--- config.mk ---
export PLATFORM = asap7
export DESIGN_NAME = peridot_servo_sweep
export DESIGN_NICKNAME = d
export VERILOG_FILES = /design/src/rtl/peridot_servo_sweep.sv
export SDC_FILE = /design/constraint.sdc
export NUM_CORES = 1
export LEC_CHECK = 0
export ABC_AREA = 1
export BUFFER_PORTS_ARGS = -buffer_cell BUFx2_ASAP7_75t_R
export CELL_PAD_IN_SITES_DETAIL_PLACEMENT = 1
export CELL_PAD_IN_SITES_GLOBAL_PLACEMENT = 1
export CORE_ASPECT_RATIO = 0.9
export CORE_UTILIZATION = 43
export CORNER = TC
export CTS_CLUSTER_SIZE = 40
export DETAILED_ROUTE_END_ITERATION = 8
export PLACE_DENSITY_LB_ADDON = 0.1
export SYNTH_ARGS = -nofsm -noshare
export SYNTH_HDL_FRONTEND = slang
export SYNTH_SLANG_ARGS = --single-unit
--- constraint.sdc ---
# times in ps, capacitances in fF
create_clock -name csi_clk -period 1170 [get_ports csi_clk]
set_input_delay 234 -clock csi_clk [delete_from_list [all_inputs] [get_ports csi_clk]]
set_output_delay 234 -clock csi_clk [all_outputs]
set_load 2 [all_outputs]
--- src/rtl/peridot_servo_sweep.sv ---
// Servo slew sequencer: ramps per-channel positions toward targets each update tick and writes them out.
// Optional IRQ output and control IRQEN bit are enabled by defining PERIDOT_SERVO_SWEEP_IRQ_EN.
module peridot_servo_sweep #(
  parameter int CHANNEL   = 30,
  parameter int CLOCKFREQ = 25000000,
  parameter int UPDATE_HZ = 50
) (
  input  logic        csi_clk,
  input  logic        rsi_reset_n,
  input  logic [4:0]  avs_address,
  input  logic        avs_read,
  output logic [31:0] avs_readdata,
  input  logic        avs_write,
  input  logic [31:0] avs_writedata,
  output logic [4:0]  avm_address,
  output logic        avm_write,
  output logic [31:0] avm_writedata,
  input  logic        avm_waitrequest
`ifdef PERIDOT_SERVO_SWEEP_IRQ_EN
  ,
  output logic        ins_irq
`endif
);

  localparam logic [23:0] DIV_TERM = 24'(CLOCKFREQ / UPDATE_HZ - 1);
  localparam logic [4:0]  CH_LAST  = 5'(CHANNEL - 1);

  typedef enum logic [1:0] {IDLE, ENA, CALC, WR} state_e;

  state_e      state_q, state_d;
  logic [4:0]  ch_q, ch_d;
  logic [23:0] div_q;
  logic        tick;
  logic        run_q, ovr_q, ena_q, ena_d;
  logic [7:0]  step_q;
  logic [7:0]  tgt_q [32];
  logic [7:0]  cur_q [32];
  logic        avm_write_q, avm_write_d;
  logic [4:0]  avm_address_q, avm_address_d;
  logic [7:0]  avm_data_q, avm_data_d;
  logic [31:0] avs_readdata_q;
  logic        cur_we, scan_done, adv;
  logic [7:0]  tgt_sel, cur_sel, next_pos, rd_byte;
  logic [8:0]  diff;
  logic [4:0]  ch_idx;
  logic        addr_ch_ok, wr_ctrl, wr_step, wr_tgt, irqen_bit, all_eq;
  logic        unused_bits;

`ifdef PERIDOT_SERVO_SWEEP_IRQ_EN
  logic irqen_q, irq_q;
  assign irqen_bit = irqen_q;
  assign ins_irq   = irq_q;
`else
  assign irqen_bit = 1'b0;
`endif

  assign unused_bits   = ^{avs_read, avs_writedata[31:8], avs_writedata[3]};
  assign tick          = (div_q == DIV_TERM);
  assign ch_idx        = avs_address - 5'd2;
  assign addr_ch_ok    = (avs_address >= 5'd2) && (ch_idx <= CH_LAST);
  assign wr_ctrl       = avs_write && (avs_address == 5'd0);
  assign wr_step       = avs_write && (avs_address == 5'd1);
  assign wr_tgt        = avs_write && addr_ch_ok;
  assign avs_readdata  = avs_readdata_q;
  assign avm_write     = avm_write_q;
  assign avm_address   = avm_address_q;
  assign avm_writedata = {24'b0, avm_data_q};

  // Slew computation for the channel currently selected by the scan
  always_comb begin
    tgt_sel = tgt_q[ch_q];
    cur_sel = cur_q[ch_q];
    diff    = (tgt_sel >= cur_sel) ? ({1'b0, tgt_sel} - {1'b0, cur_sel})
                                   : ({1'b0, cur_sel} - {1'b0, tgt_sel});
    if (step_q == 8'd0 || diff <= {1'b0, step_q})
      next_pos = tgt_sel;
    else if (tgt_sel > cur_sel)
      next_pos = cur_sel + step_q;
    else
      next_pos = cur_sel - step_q;
    all_eq = 1'b1;
    for (int i = 0; i < CHANNEL; i++)
      if (cur_q[i] != tgt_q[i]) all_eq = 1'b0;
  end

  always_comb begin
    state_d       = state_q;
    ch_d          = ch_q;
    ena_d         = ena_q;
    avm_write_d   = avm_write_q;
    avm_address_d = avm_address_q;
    avm_data_d    = avm_data_q;
    cur_we        = 1'b0;
    scan_done     = 1'b0;
    adv           = 1'b0;
    unique case (state_q)
      IDLE: begin
        if (run_q != ena_q) begin
          state_d       = ENA;
          avm_write_d   = 1'b1;
          avm_address_d = 5'd0;
          avm_data_d    = {7'b0, run_q};
        end else if (tick && run_q) begin
          ch_d    = 5'd0;
          state_d = CALC;
        end
      end
      ENA: begin
        if (!avm_waitrequest) begin
          avm_write_d = 1'b0;
          ena_d       = avm_data_q[0];
          state_d     = IDLE;
        end
      end
      CALC: begin
        if (next_pos != cur_sel) begin
          cur_we        = 1'b1;
          avm_write_d   = 1'b1;
          avm_address_d = ch_q + 5'd2;
          avm_data_d    = next_pos;
          state_d       = WR;
        end else begin
          adv = 1'b1;
        end
      end
      WR: begin
        if (!avm_waitrequest) begin
          avm_write_d = 1'b0;
          adv         = 1'b1;
        end
      end
      default: state_d = IDLE;
    endcase
    // A cleared RUN aborts the scan at the next channel boundary
    if (adv) begin
      if (ch_q == CH_LAST || !run_q) begin
        state_d   = IDLE;
        scan_done = (ch_q == CH_LAST);
      end else begin
        ch_d    = ch_q + 5'd1;
        state_d = CALC;
      end
    end
  end

  always_comb begin
    rd_byte = 8'd0;
    case (avs_address)
      5'd0:    rd_byte = {4'b0, irqen_bit, ovr_q, (state_q != IDLE), run_q};
      5'd1:    rd_byte = step_q;
      default: if (addr_ch_ok) rd_byte = cur_q[ch_idx];
    endcase
  end

  always_ff @(posedge csi_clk or negedge rsi_reset_n) begin
    if (!rsi_reset_n) begin
      state_q        <= IDLE;
      ch_q           <= 5'd0;
      div_q          <= 24'd0;
      run_q          <= 1'b0;
      ovr_q          <= 1'b0;
      ena_q          <= 1'b0;
      step_q         <= 8'd0;
      avm_write_q    <= 1'b0;
      avm_address_q  <= 5'd0;
      avm_data_q     <= 8'd0;
      avs_readdata_q <= 32'd0;
      for (int i = 0; i < 32; i++) begin
        tgt_q[i] <= 8'd128;
        cur_q[i] <= 8'd128;
      end
`ifdef PERIDOT_SERVO_SWEEP_IRQ_EN
      irqen_q <= 1'b0;
      irq_q   <= 1'b0;
`endif
    end else begin
      div_q          <= tick ? 24'd0 : div_q + 24'd1;
      state_q        <= state_d;
      ch_q           <= ch_d;
      ena_q          <= ena_d;
      avm_write_q    <= avm_write_d;
      avm_address_q  <= avm_address_d;
      avm_data_q     <= avm_data_d;
      avs_readdata_q <= {24'b0, rd_byte};
      if (wr_ctrl) run_q <= avs_writedata[0];
      if (wr_step) step_q <= avs_writedata[7:0];
      if (tick && state_q != IDLE)
        ovr_q <= 1'b1;
      else if (wr_ctrl && avs_writedata[2])
        ovr_q <= 1'b0;
      if (wr_tgt) tgt_q[ch_idx] <= avs_writedata[7:0];
      if (cur_we) cur_q[ch_q] <= next_pos;
`ifdef PERIDOT_SERVO_SWEEP_IRQ_EN
      if (wr_ctrl) irqen_q <= avs_writedata[3];
      if (wr_tgt)
        irq_q <= 1'b0;
      else if (scan_done)
        irq_q <= irqen_q & run_q & all_eq;
`endif
    end
  end

endmodule
==> results of run 1 <==
==> worst paths after layout <==
check	endpoint	slack [ps]	depth (start not counted)
setup / recovery	cur_q[224]	130	26
hold / removal	div_q[0]	56	0
setup reg to reg	cur_q[224]	130	26
hold reg to reg	div_q[0]	56	0
max in group asynchronous	cur_q[247]	730	2
min in group asynchronous	tgt_q[106]	141	1
==> cells by family after synthesis <==
logic type,count (synthesis),share of synthesized area [%]
other cells,2,0.0164
xor+xnor,52,1.57
buf+inv,899,9.87
simple gates,1221,20.8
compound gates,1268,27.6
flops,560,39.9
fa+ha+maj,4,0.140
==> through the flow <==
stage          cells  util (%)
6_report        4777      45.9
4_1_cts         4777      45.9
5_1_grt         4777      45.9
3_5_place_dp    4715      44.8
2_1_floorplan   4612         -
3_3_place_gp    4715      44.8
==> sequential cells by signal (all words and copies together) (netlist names), 5 cells and up <==
register,cells
avm_data_q,8
ch_q,5
avm_address,5
tgt_q,240
avs_readdata,8
div_q,24
step_q,8
cur_q,256
==> cell type report <==
type	instances	area share, %
multi-input cells	2545	47.2
flip-flops and latches	560	37.6
tie cells	608	4.71
inverters	600	4.70
clock buffers	51	2.35
repair buffers	94	1.63
well taps	308	1.59
clock inverters	11	0.222
==> per-layer routing <==
metal	global-route usage (%)	wire length, microns
M3	23.5	6700
M2	32.2	5970
M4	2.50	1350
M6	0	0
M7	0	0
M5	1.38	191
==> cell usage in the layout, fill, tap and decap left out, types with 33 or more instances in the layout <==
master	instances
AO22x1	76
AND3x1	33
INVx1	586
AOI22x1	103
DFFASRHQNx1	560
AO21x1	248
OA21x2	80
AND2x2	117
BUFx2	41
NAND2x1	260
AO221x1	66
TIEHIx1	560
TIELOx1	48
AOI21x1	460
BUFx3	36
NOR2x1	719
OAI22x1	34
XOR2x2	45
OAI21x1	188
==> flow_metrics.py, run 1 <==
metrics = {
    "placed_design": {
        "dp_hpwl_mm": 9.68,
        "post-place-ws_ps": 147,
        "post_dp_cell_area_sq_um": 551,
        "gp_congestion": 0.580,
        "port_buffers": 38,
    },
    "finish": {
        "regArea_sq_um": 212,
        "syn2layout_area_growth_pct": 6.26,
        "multiInputGateArea_sq_um": 267,
        "nets": 4490,
        "fin_area_sq_um": 565,
        "fill_cells": 8057,
        "diodes": 0,
        "drive_above_1_share_pct": 10.3,
    },
    "yosys": {
        "synth.area.top_cells": "DFFASRHQNx1 (40%), NOR2x1 (12%), AOI21x1 (10%)",
        "synth_top_area_share_pct": 39.9,
        "yosysTopAreaCell": "DFFASRHQNx1",
        "synthesis.area_sq_um": 532,
        "ys_top_cells_by_count": "NOR2x1 (719), INVx1 (586), DFFASRHQNx1 (560)",
        "yosysSeqAreaShare_pct": 39.9,
        "synth-warning-count": 1,
        "synthDistinctLibCells": 45,
        "yosys.cell_count.top_type": "NOR2x1",
        "syn_area_per_cell_sq_um": 0.133,
        "synth_flop_cell": "DFFASRHQNx1",
        "ys_seq_elements": 560,
        "synthCells": 4006,
        "synthArstFlopShare_pct": 100,
    },
    "global_route": {
        "grtUsageTotal_pct": 12.1,
        "grt_pass1_vias": 32300,
        "grt_pass1_wl_mm": 20.6,
        "grt_max_degree": 97,
        "grt_remaining_overflow": 0,
    },
    "critical_path": {
        "crit_fanout": 43,
        "critPathTopFamily": "simple AND/OR/NAND/NOR gates",
        "critPathCaptureType": "flop",
        "crit_type": "reg2reg",
        "startpoint": "ch_q[0]",
        "critPathMaxStageDelay_ps": 79,
        "startpoint_type": "flop",
        "crit_required_ps": 1256,
        "timing.rr.start": "ch_q[0]",
        "slowest_stage": "BUFx3",
        "critPathBufInv": 6,
        "arrival_ps": 1125,
    },
    "sta": {
        "slew_headroom_pct": -5.20,
        "worstMarginPinSlew_ps": 337,
        "finalCriticalPeriod_ps": 1040,
        "clock_skew_ps": 10.3,
        "drv_slew": 22,
        "post-route-period-util_pct": 88.9,
        "hold_violations": 0,
        "setup_tns_ps": 0,
        "rsz0062_at_grt": "no",
        "setup_violations": 0,
        "fmax_mhz": 962,
        "fin_ws_ps": 130,
        "whs_ps": 55.6,
    },
    "floorplan": {
        "rows": 123,
        "io_pins": 112,
        "die_area_sq_um": 1380,
        "die_x_microns": 39.1,
        "die_y_microns": 35.4,
        "fp.coreArea_sq_um": 1230,
        "start_util_pct": 43.2,
    },
    "clock_network": {
        "clock_path_buffers": 3,
        "cts_hold_buffers": 0,
        "postCtsSetupBuffers": 0,
        "postCtsResizedCells": 0,
        "cts-buffers-inserted": 36,
        "cts_root_buf": "BUFx8",
        "cts_tree": "done",
        "clk_latency_ps": 99,
        "cts_max_level": 2,
        "cts.sinks": 560,
        "cts.clk_slew.worst_paths_ps": 17,
    },
    "routing": {
        "vias": 37600,
        "drt_iter0_drc": 789,
        "ant_nets": 0,
        "wl_per_cell_microns": 2.97,
        "via_per_inst": 7.88,
        "first_pass_iters": 4,
        "drc_errors": 0,
        "wl_mm": 14.2,
    },
    "hold_path": {
        "min_path_type": "reg2reg",
        "worstHoldStart": "div_q[0]",
    },
    "outcome": {
        "status": "complete, but fails checks",
        "violations": "slew limit",
    },
    "run": {
        "maxCapViolations": 0,
    },
}
Power of run 1 is left out: the tool's default activity adds up to more than one toggle a clock period on the data nets, which glitch-free logic cannot reach.
==> run 2, diff against run 1 <==
--- a/config.mk
+++ b/config.mk
@@ -10,9 +10,10 @@
 export CELL_PAD_IN_SITES_DETAIL_PLACEMENT = 1
 export CELL_PAD_IN_SITES_GLOBAL_PLACEMENT = 1
 export CORE_ASPECT_RATIO = 0.9
-export CORE_UTILIZATION = 43
+export CORE_UTILIZATION = 56
 export CORNER = TC
-export CTS_CLUSTER_SIZE = 40
+export CTS_BUF_LIST = BUFx8_ASAP7_75t_R
+export CTS_CLUSTER_SIZE = 10
 export DETAILED_ROUTE_END_ITERATION = 8
 export PLACE_DENSITY_LB_ADDON = 0.1
 export SYNTH_ARGS = -nofsm -noshare
==> flow_metrics.py, run 2 (same netlist as run 1, synthesis figures left out) <==
metrics = {
    "outcome": {
        "status": "complete, no violations",
    },
    "placed_design": {
        "post-place-ws_ps": 132,
        "post_dp_cell_area_sq_um": 548,
        "port_buffers": 38,
        "dp_hpwl_mm": 9.21,
        "gp_congestion": 0.591,
    },
    "finish": {
        "largest_register_ffs": 256,
        "nets": 4518,
        "syn2layout_area_growth_pct": 6.18,
        "drive_above_1_share_pct": 10.7,
        "layout_commonest_cell": "NOR2x1",
        "diodes": 0,
        "regArea_sq_um": 212,
        "layout_common_cells": "NOR2x1 (719), INVx1 (607), DFFASRHQNx1 (560), TIEHIx1 (560), AOI21x1 (460)",
        "top_register": "cur_q",
        "multiInputGateArea_sq_um": 267,
        "fin_area_sq_um": 565,
        "reg_top3": "cur_q: 256 flops, tgt_q: 240 flops, div_q: 24 flops",
        "fill_cells": 7063,
    },
    "sta": {
        "fmax_mhz": 950,
        "setup_tns_ps": 0,
        "drv_slew": 0,
        "rsz0062_at_grt": "no",
        "post-route-period-util_pct": 89.9,
        "fin_ws_ps": 118,
        "worstMarginPinSlew_ps": 283,
        "slew_headroom_pct": 11.7,
        "setup_violations": 0,
        "hold_violations": 0,
        "finalCriticalPeriod_ps": 1052,
        "clock_skew_ps": 7.59,
    },
    "critical_path": {
        "critPathBufInv": 6,
        "startpoint_type": "flop",
        "slowest_stage": "OAI21x1",
        "crit_required_ps": 1253,
        "crit_fanout": 73,
        "path_cells": "BUFx6f -> NOR2x2 -> BUFx6f -> AO22x1 -> OAI21x1 -> NAND3x1 -> NOR2x1 -> INVx1 -> NAND2x1 -> NAND2x1 -> OAI21x1 -> AOI21x1 -> BUFx3 -> OAI21x1 -> INVx1 -> AOI21x1 -> NOR2x2 -> NAND2x1 -> NOR2x1 -> AOI21x1 -> OAI21x1 -> OAI21x1 -> BUFx3 -> AOI21x1",
        "critical_path.most_common_cell": "OAI21x1",
        "critPathMaxStageDelay_ps": 113,
        "crit_type": "reg2reg",
        "critPathCaptureType": "flop",
        "critPathTopFamily": "compound AO/OA/AOI/OAI gates",
        "arrival_ps": 1136,
    },
    "floorplan": {
        "start_util_pct": 56.7,
        "rows": 107,
        "die_area_sq_um": 1080,
        "fp.coreArea_sq_um": 938,
        "die_y_microns": 31.2,
        "die_x_microns": 34.5,
        "io_pins": 112,
    },
    "clock_network": {
        "cts_tree": "done",
        "cts.clk_slew.worst_paths_ps": 15,
        "clk_latency_ps": 93,
        "cts_root_buf": "BUFx8",
        "cts_max_level": 3,
        "postCtsResizedCells": 0,
        "cts-buffers-inserted": 71,
        "cts.sinks": 560,
        "postCtsSetupBuffers": 0,
        "clock_path_buffers": 3,
        "cts_hold_buffers": 0,
    },
    "global_route": {
        "grt_max_degree": 95,
        "grtUsagem3_pct": 30.2,
        "grt_pass1_wl_mm": 20.0,
        "grt_remaining_overflow": 0,
        "grtUsageTotal_pct": 15.0,
        "grt_most_used_layer": "M2",
        "grtUsagem2_pct": 37.4,
        "grt_use_m4_pct": 3.20,
        "grt_pass1_vias": 33700,
    },
    "hold_path": {
        "min_path_type": "reg2reg",
    },
    "routing": {
        "via_per_inst": 7.93,
        "wl_per_cell_microns": 2.82,
        "ant_nets": 0,
        "drc_errors": 0,
        "wl_mm": 13.5,
        "drt_iter0_drc": 940,
        "vias": 37900,
        "first_pass_iters": 4,
    },
    "run": {
        "maxCapViolations": 0,
    },
}
-- run 2: per-layer routing --
layer | wire (microns) | up-vias
M5 | 335 | 14
M7 | 4 | -
M6 | 28 | 2
M1 | - | 13200
M2 | 4790 | 21800
M3 | 6540 | 2640
M4 | 1790 | 251
-- run 2: layout make-up --
cell class              count  area share [%]
flip-flops and latches    560            37.6
tie cells                 608            4.71
clock buffers              85            2.63
multi-input cells        2545            47.3
repair buffers             87            1.45
well taps                 268            1.38
clock inverters            28           0.256
inverters                 600            4.70
-- run 2: final timing paths --
kind | startpoint | cells after the start | slack, ps | to
worst max-delay path | ch_q[0] | 24 | 118 | cur_q[197]
worst min-delay path | div_q[0] | 0 | 56 | div_q[0]
worst max register to register | ch_q[0] | 24 | 118 | cur_q[197]
worst min register to register | div_q[0] | 0 | 56 | div_q[0]
max in group asynchronous | rsi_reset_n | 2 | 779 | cur_q[23]
min in group asynchronous | rsi_reset_n | 1 | 143 | cur_q[253]
-- run 2: through the flow --
| stage | util [%] | cells | hold slack, ps |
|---|---|---|---|
| after floorplan | - | 4612 | 50.9 |
| after global placement | 58.5 | 4668 | 52.2 |
| after detailed placement | 58.5 | 4668 | 53.3 |
| after CTS | 60.2 | 4781 | 55.6 |
| after global routing | 60.2 | 4781 | 57.4 |
| final | 60.2 | 4781 | 55.6 |
Power of run 2 is left out for the same reason.
==> run 3, diff against run 2 <==
--- a/config.mk
+++ b/config.mk
@@ -10,7 +10,7 @@
 export CELL_PAD_IN_SITES_DETAIL_PLACEMENT = 1
 export CELL_PAD_IN_SITES_GLOBAL_PLACEMENT = 1
 export CORE_ASPECT_RATIO = 0.9
-export CORE_UTILIZATION = 56
+export CORE_UTILIZATION = 34
 export CORNER = TC
 export CTS_BUF_LIST = BUFx8_ASAP7_75t_R
 export CTS_CLUSTER_SIZE = 10
==> flow_metrics.py, run 3 (same netlist as run 1, synthesis figures left out) <==
metrics = {
    "clock_network": {
        "cts_root_buf": "BUFx8",
        "cts_hold_buffers": 0,
        "postCtsResizedCells": 0,
        "cts.sinks": 560,
        "clk_latency_ps": 100,
        "postCtsSetupBuffers": 0,
        "cts_max_level": 3,
        "cts-buffers-inserted": 78,
        "clock_path_buffers": 3,
        "cts_tree": "done",
        "cts.clk_slew.worst_paths_ps": 14,
    },
    "critical_path": {
        "r2r_setup_slack_ps": 159,
        "critPathCaptureType": "flop",
        "crit_fanout": 18,
        "timing.rr.start": "ch_q[2]",
        "crit_required_ps": 1245,
        "startpoint_type": "flop",
        "r2r_cells": 25,
        "crit_type": "reg2reg",
        "r2r_end": "cur_q[172]",
        "arrival_ps": 1086,
    },
    "floorplan": {
        "die_area_sq_um": 1730,
        "start_util_pct": 34.3,
        "io_pins": 112,
        "rows": 138,
        "fp.coreArea_sq_um": 1550,
        "die_x_microns": 43.7,
        "die_y_microns": 39.5,
    },
    "routing": {
        "drt-m2-wl_mm": 6.77,
        "drc_errors": 0,
        "first_pass_iters": 4,
        "wl_mm": 15.6,
        "m3_length_mm": 7.42,
        "via_per_inst": 7.76,
        "dr_wl_m4_mm": 1.07,
        "highest_layer": "M5",
        "ant_nets": 0,
        "vias": 38000,
        "drt_iter0_drc": 688,
        "wl_per_cell_microns": 3.19,
    },
    "sta": {
        "fin_ws_ps": 159,
        "post-route-period-util_pct": 86.4,
        "setup_tns_ps": 0,
        "rsz0062_at_grt": "no",
        "hold_violations": 0,
        "clock_skew_ps": 7.33,
        "finalCriticalPeriod_ps": 1011,
        "worstMarginPinSlew_ps": 258,
        "setup_violations": 0,
        "drv_slew": 0,
        "fmax_mhz": 990,
        "whs_ps": 55.3,
        "slew_headroom_pct": 19.3,
    },
    "finish": {
        "layout_commonest_cell": "NOR2x1",
        "syn2layout_area_growth_pct": 7.30,
        "reg_top3": "cur_q: 256 flops, tgt_q: 240 flops, div_q: 24 flops",
        "diodes": 0,
        "top_register": "cur_q",
        "layout_common_cells": "NOR2x1 (719), INVx1 (612), DFFASRHQNx1 (560), TIEHIx1 (560), AOI21x1 (460)",
        "nets": 4540,
        "drive_above_1_share_pct": 11.2,
        "largest_register_ffs": 256,
    },
    "hold_path": {
        "whs_endpoint": "div_q[0]",
        "worstHoldStart": "div_q[0]",
        "min_path_cells": 0,
        "min_path_type": "reg2reg",
    },
    "placed_design": {
        "post-place-ws_ps": 157,
        "gp_congestion": 0.567,
        "port_buffers": 38,
        "dp_hpwl_mm": 10.4,
    },
    "global_route": {
        "grt_pass1_vias": 32700,
        "grt_max_degree": 125,
        "grtUsageTotal_pct": 10.6,
        "grt_pass1_wl_mm": 21.9,
        "grt_remaining_overflow": 0,
    },
    "run": {
        "maxCapViolations": 0,
    },
    "outcome": {
        "status": "complete, no violations",
    },
}
run 3: changes by cell type in the layout (fill, tap and decap cells not counted), sizes merged:
cell / before / now
INV: 628 / 633
BUF: 172 / 196
run 3: metrics by stage:
step / utilization (%) / instance area [sq um] / instances
3_5_place_dp: 35.6 / 552 / 4760
3_3_place_gp: 35.6 / 552 / 4760
2_1_floorplan: - / 558 / 4612
6_report: 36.8 / 571 / 4888
4_1_cts: 36.8 / 570 / 4887
5_1_grt: 36.8 / 571 / 4888
run 3: how the worst max path moves through the flow:
stage | start | to | slack [ps] | cells after the start
after floorplan | ch_q[2] | cur_q[21] | 464 | 28
after detailed placement | ch_q[2] | cur_q[172] | 157 | 26
after global placement | ch_q[2] | cur_q[164] | 160 | 26
final | ch_q[2] | cur_q[172] | 159 | 25
after CTS | ch_q[2] | cur_q[156] | 157 | 26
after global routing | ch_q[2] | cur_q[172] | 115 | 26
run 3: area by class of cell:
| type | count | area [sq um] |
|---|---|---|
| Clock inverter | 33 | 1.60 |
| Inverter | 600 | 26.6 |
| Sequential cell | 560 | 212 |
| Timing Repair Buffer | 102 | 10.2 |
| Tap cell | 346 | 10.1 |
| Tie cell | 608 | 26.6 |
| Clock buffer | 94 | 16.4 |
| Multi-Input combinational cell | 2545 | 267 |
| Fill cell | 9339 | 981 |
run 3: critical path, stage by stage (launching register included):
cell and delay (ps):
DFFASRHQNx1 110, NOR2x2 54, AND2x2 73, INVx2 53, AOI21x1 27, NOR2x1 25, NAND3x1 40, NOR2x1 43
INVx1 27, NOR2x1 20, INVx1 19, OAI21x1 17, AOI21x1 45, BUFx3 44, NAND2x1 17, AOI21x1 20
OAI22x1 29, NOR2x1 23, NOR2x1 17, NOR2x1 14, OAI21x1 40, BUFx3 45, NAND2x2 14, OAI21x1 44
BUFx3 58, AOI21x1 22
run 3: routing by layer:
layer | vias to the layer above | global-route usage [%]
M1 | 13300 | -
M2 | 22900 | 27.1
M3 | 1572 | 21.1
M4 | 215 | 2.34
M5 | 0 | 1.59
M6 | 0 | 0
M7 | - | 0
Power of run 3 is left out for the same reason.
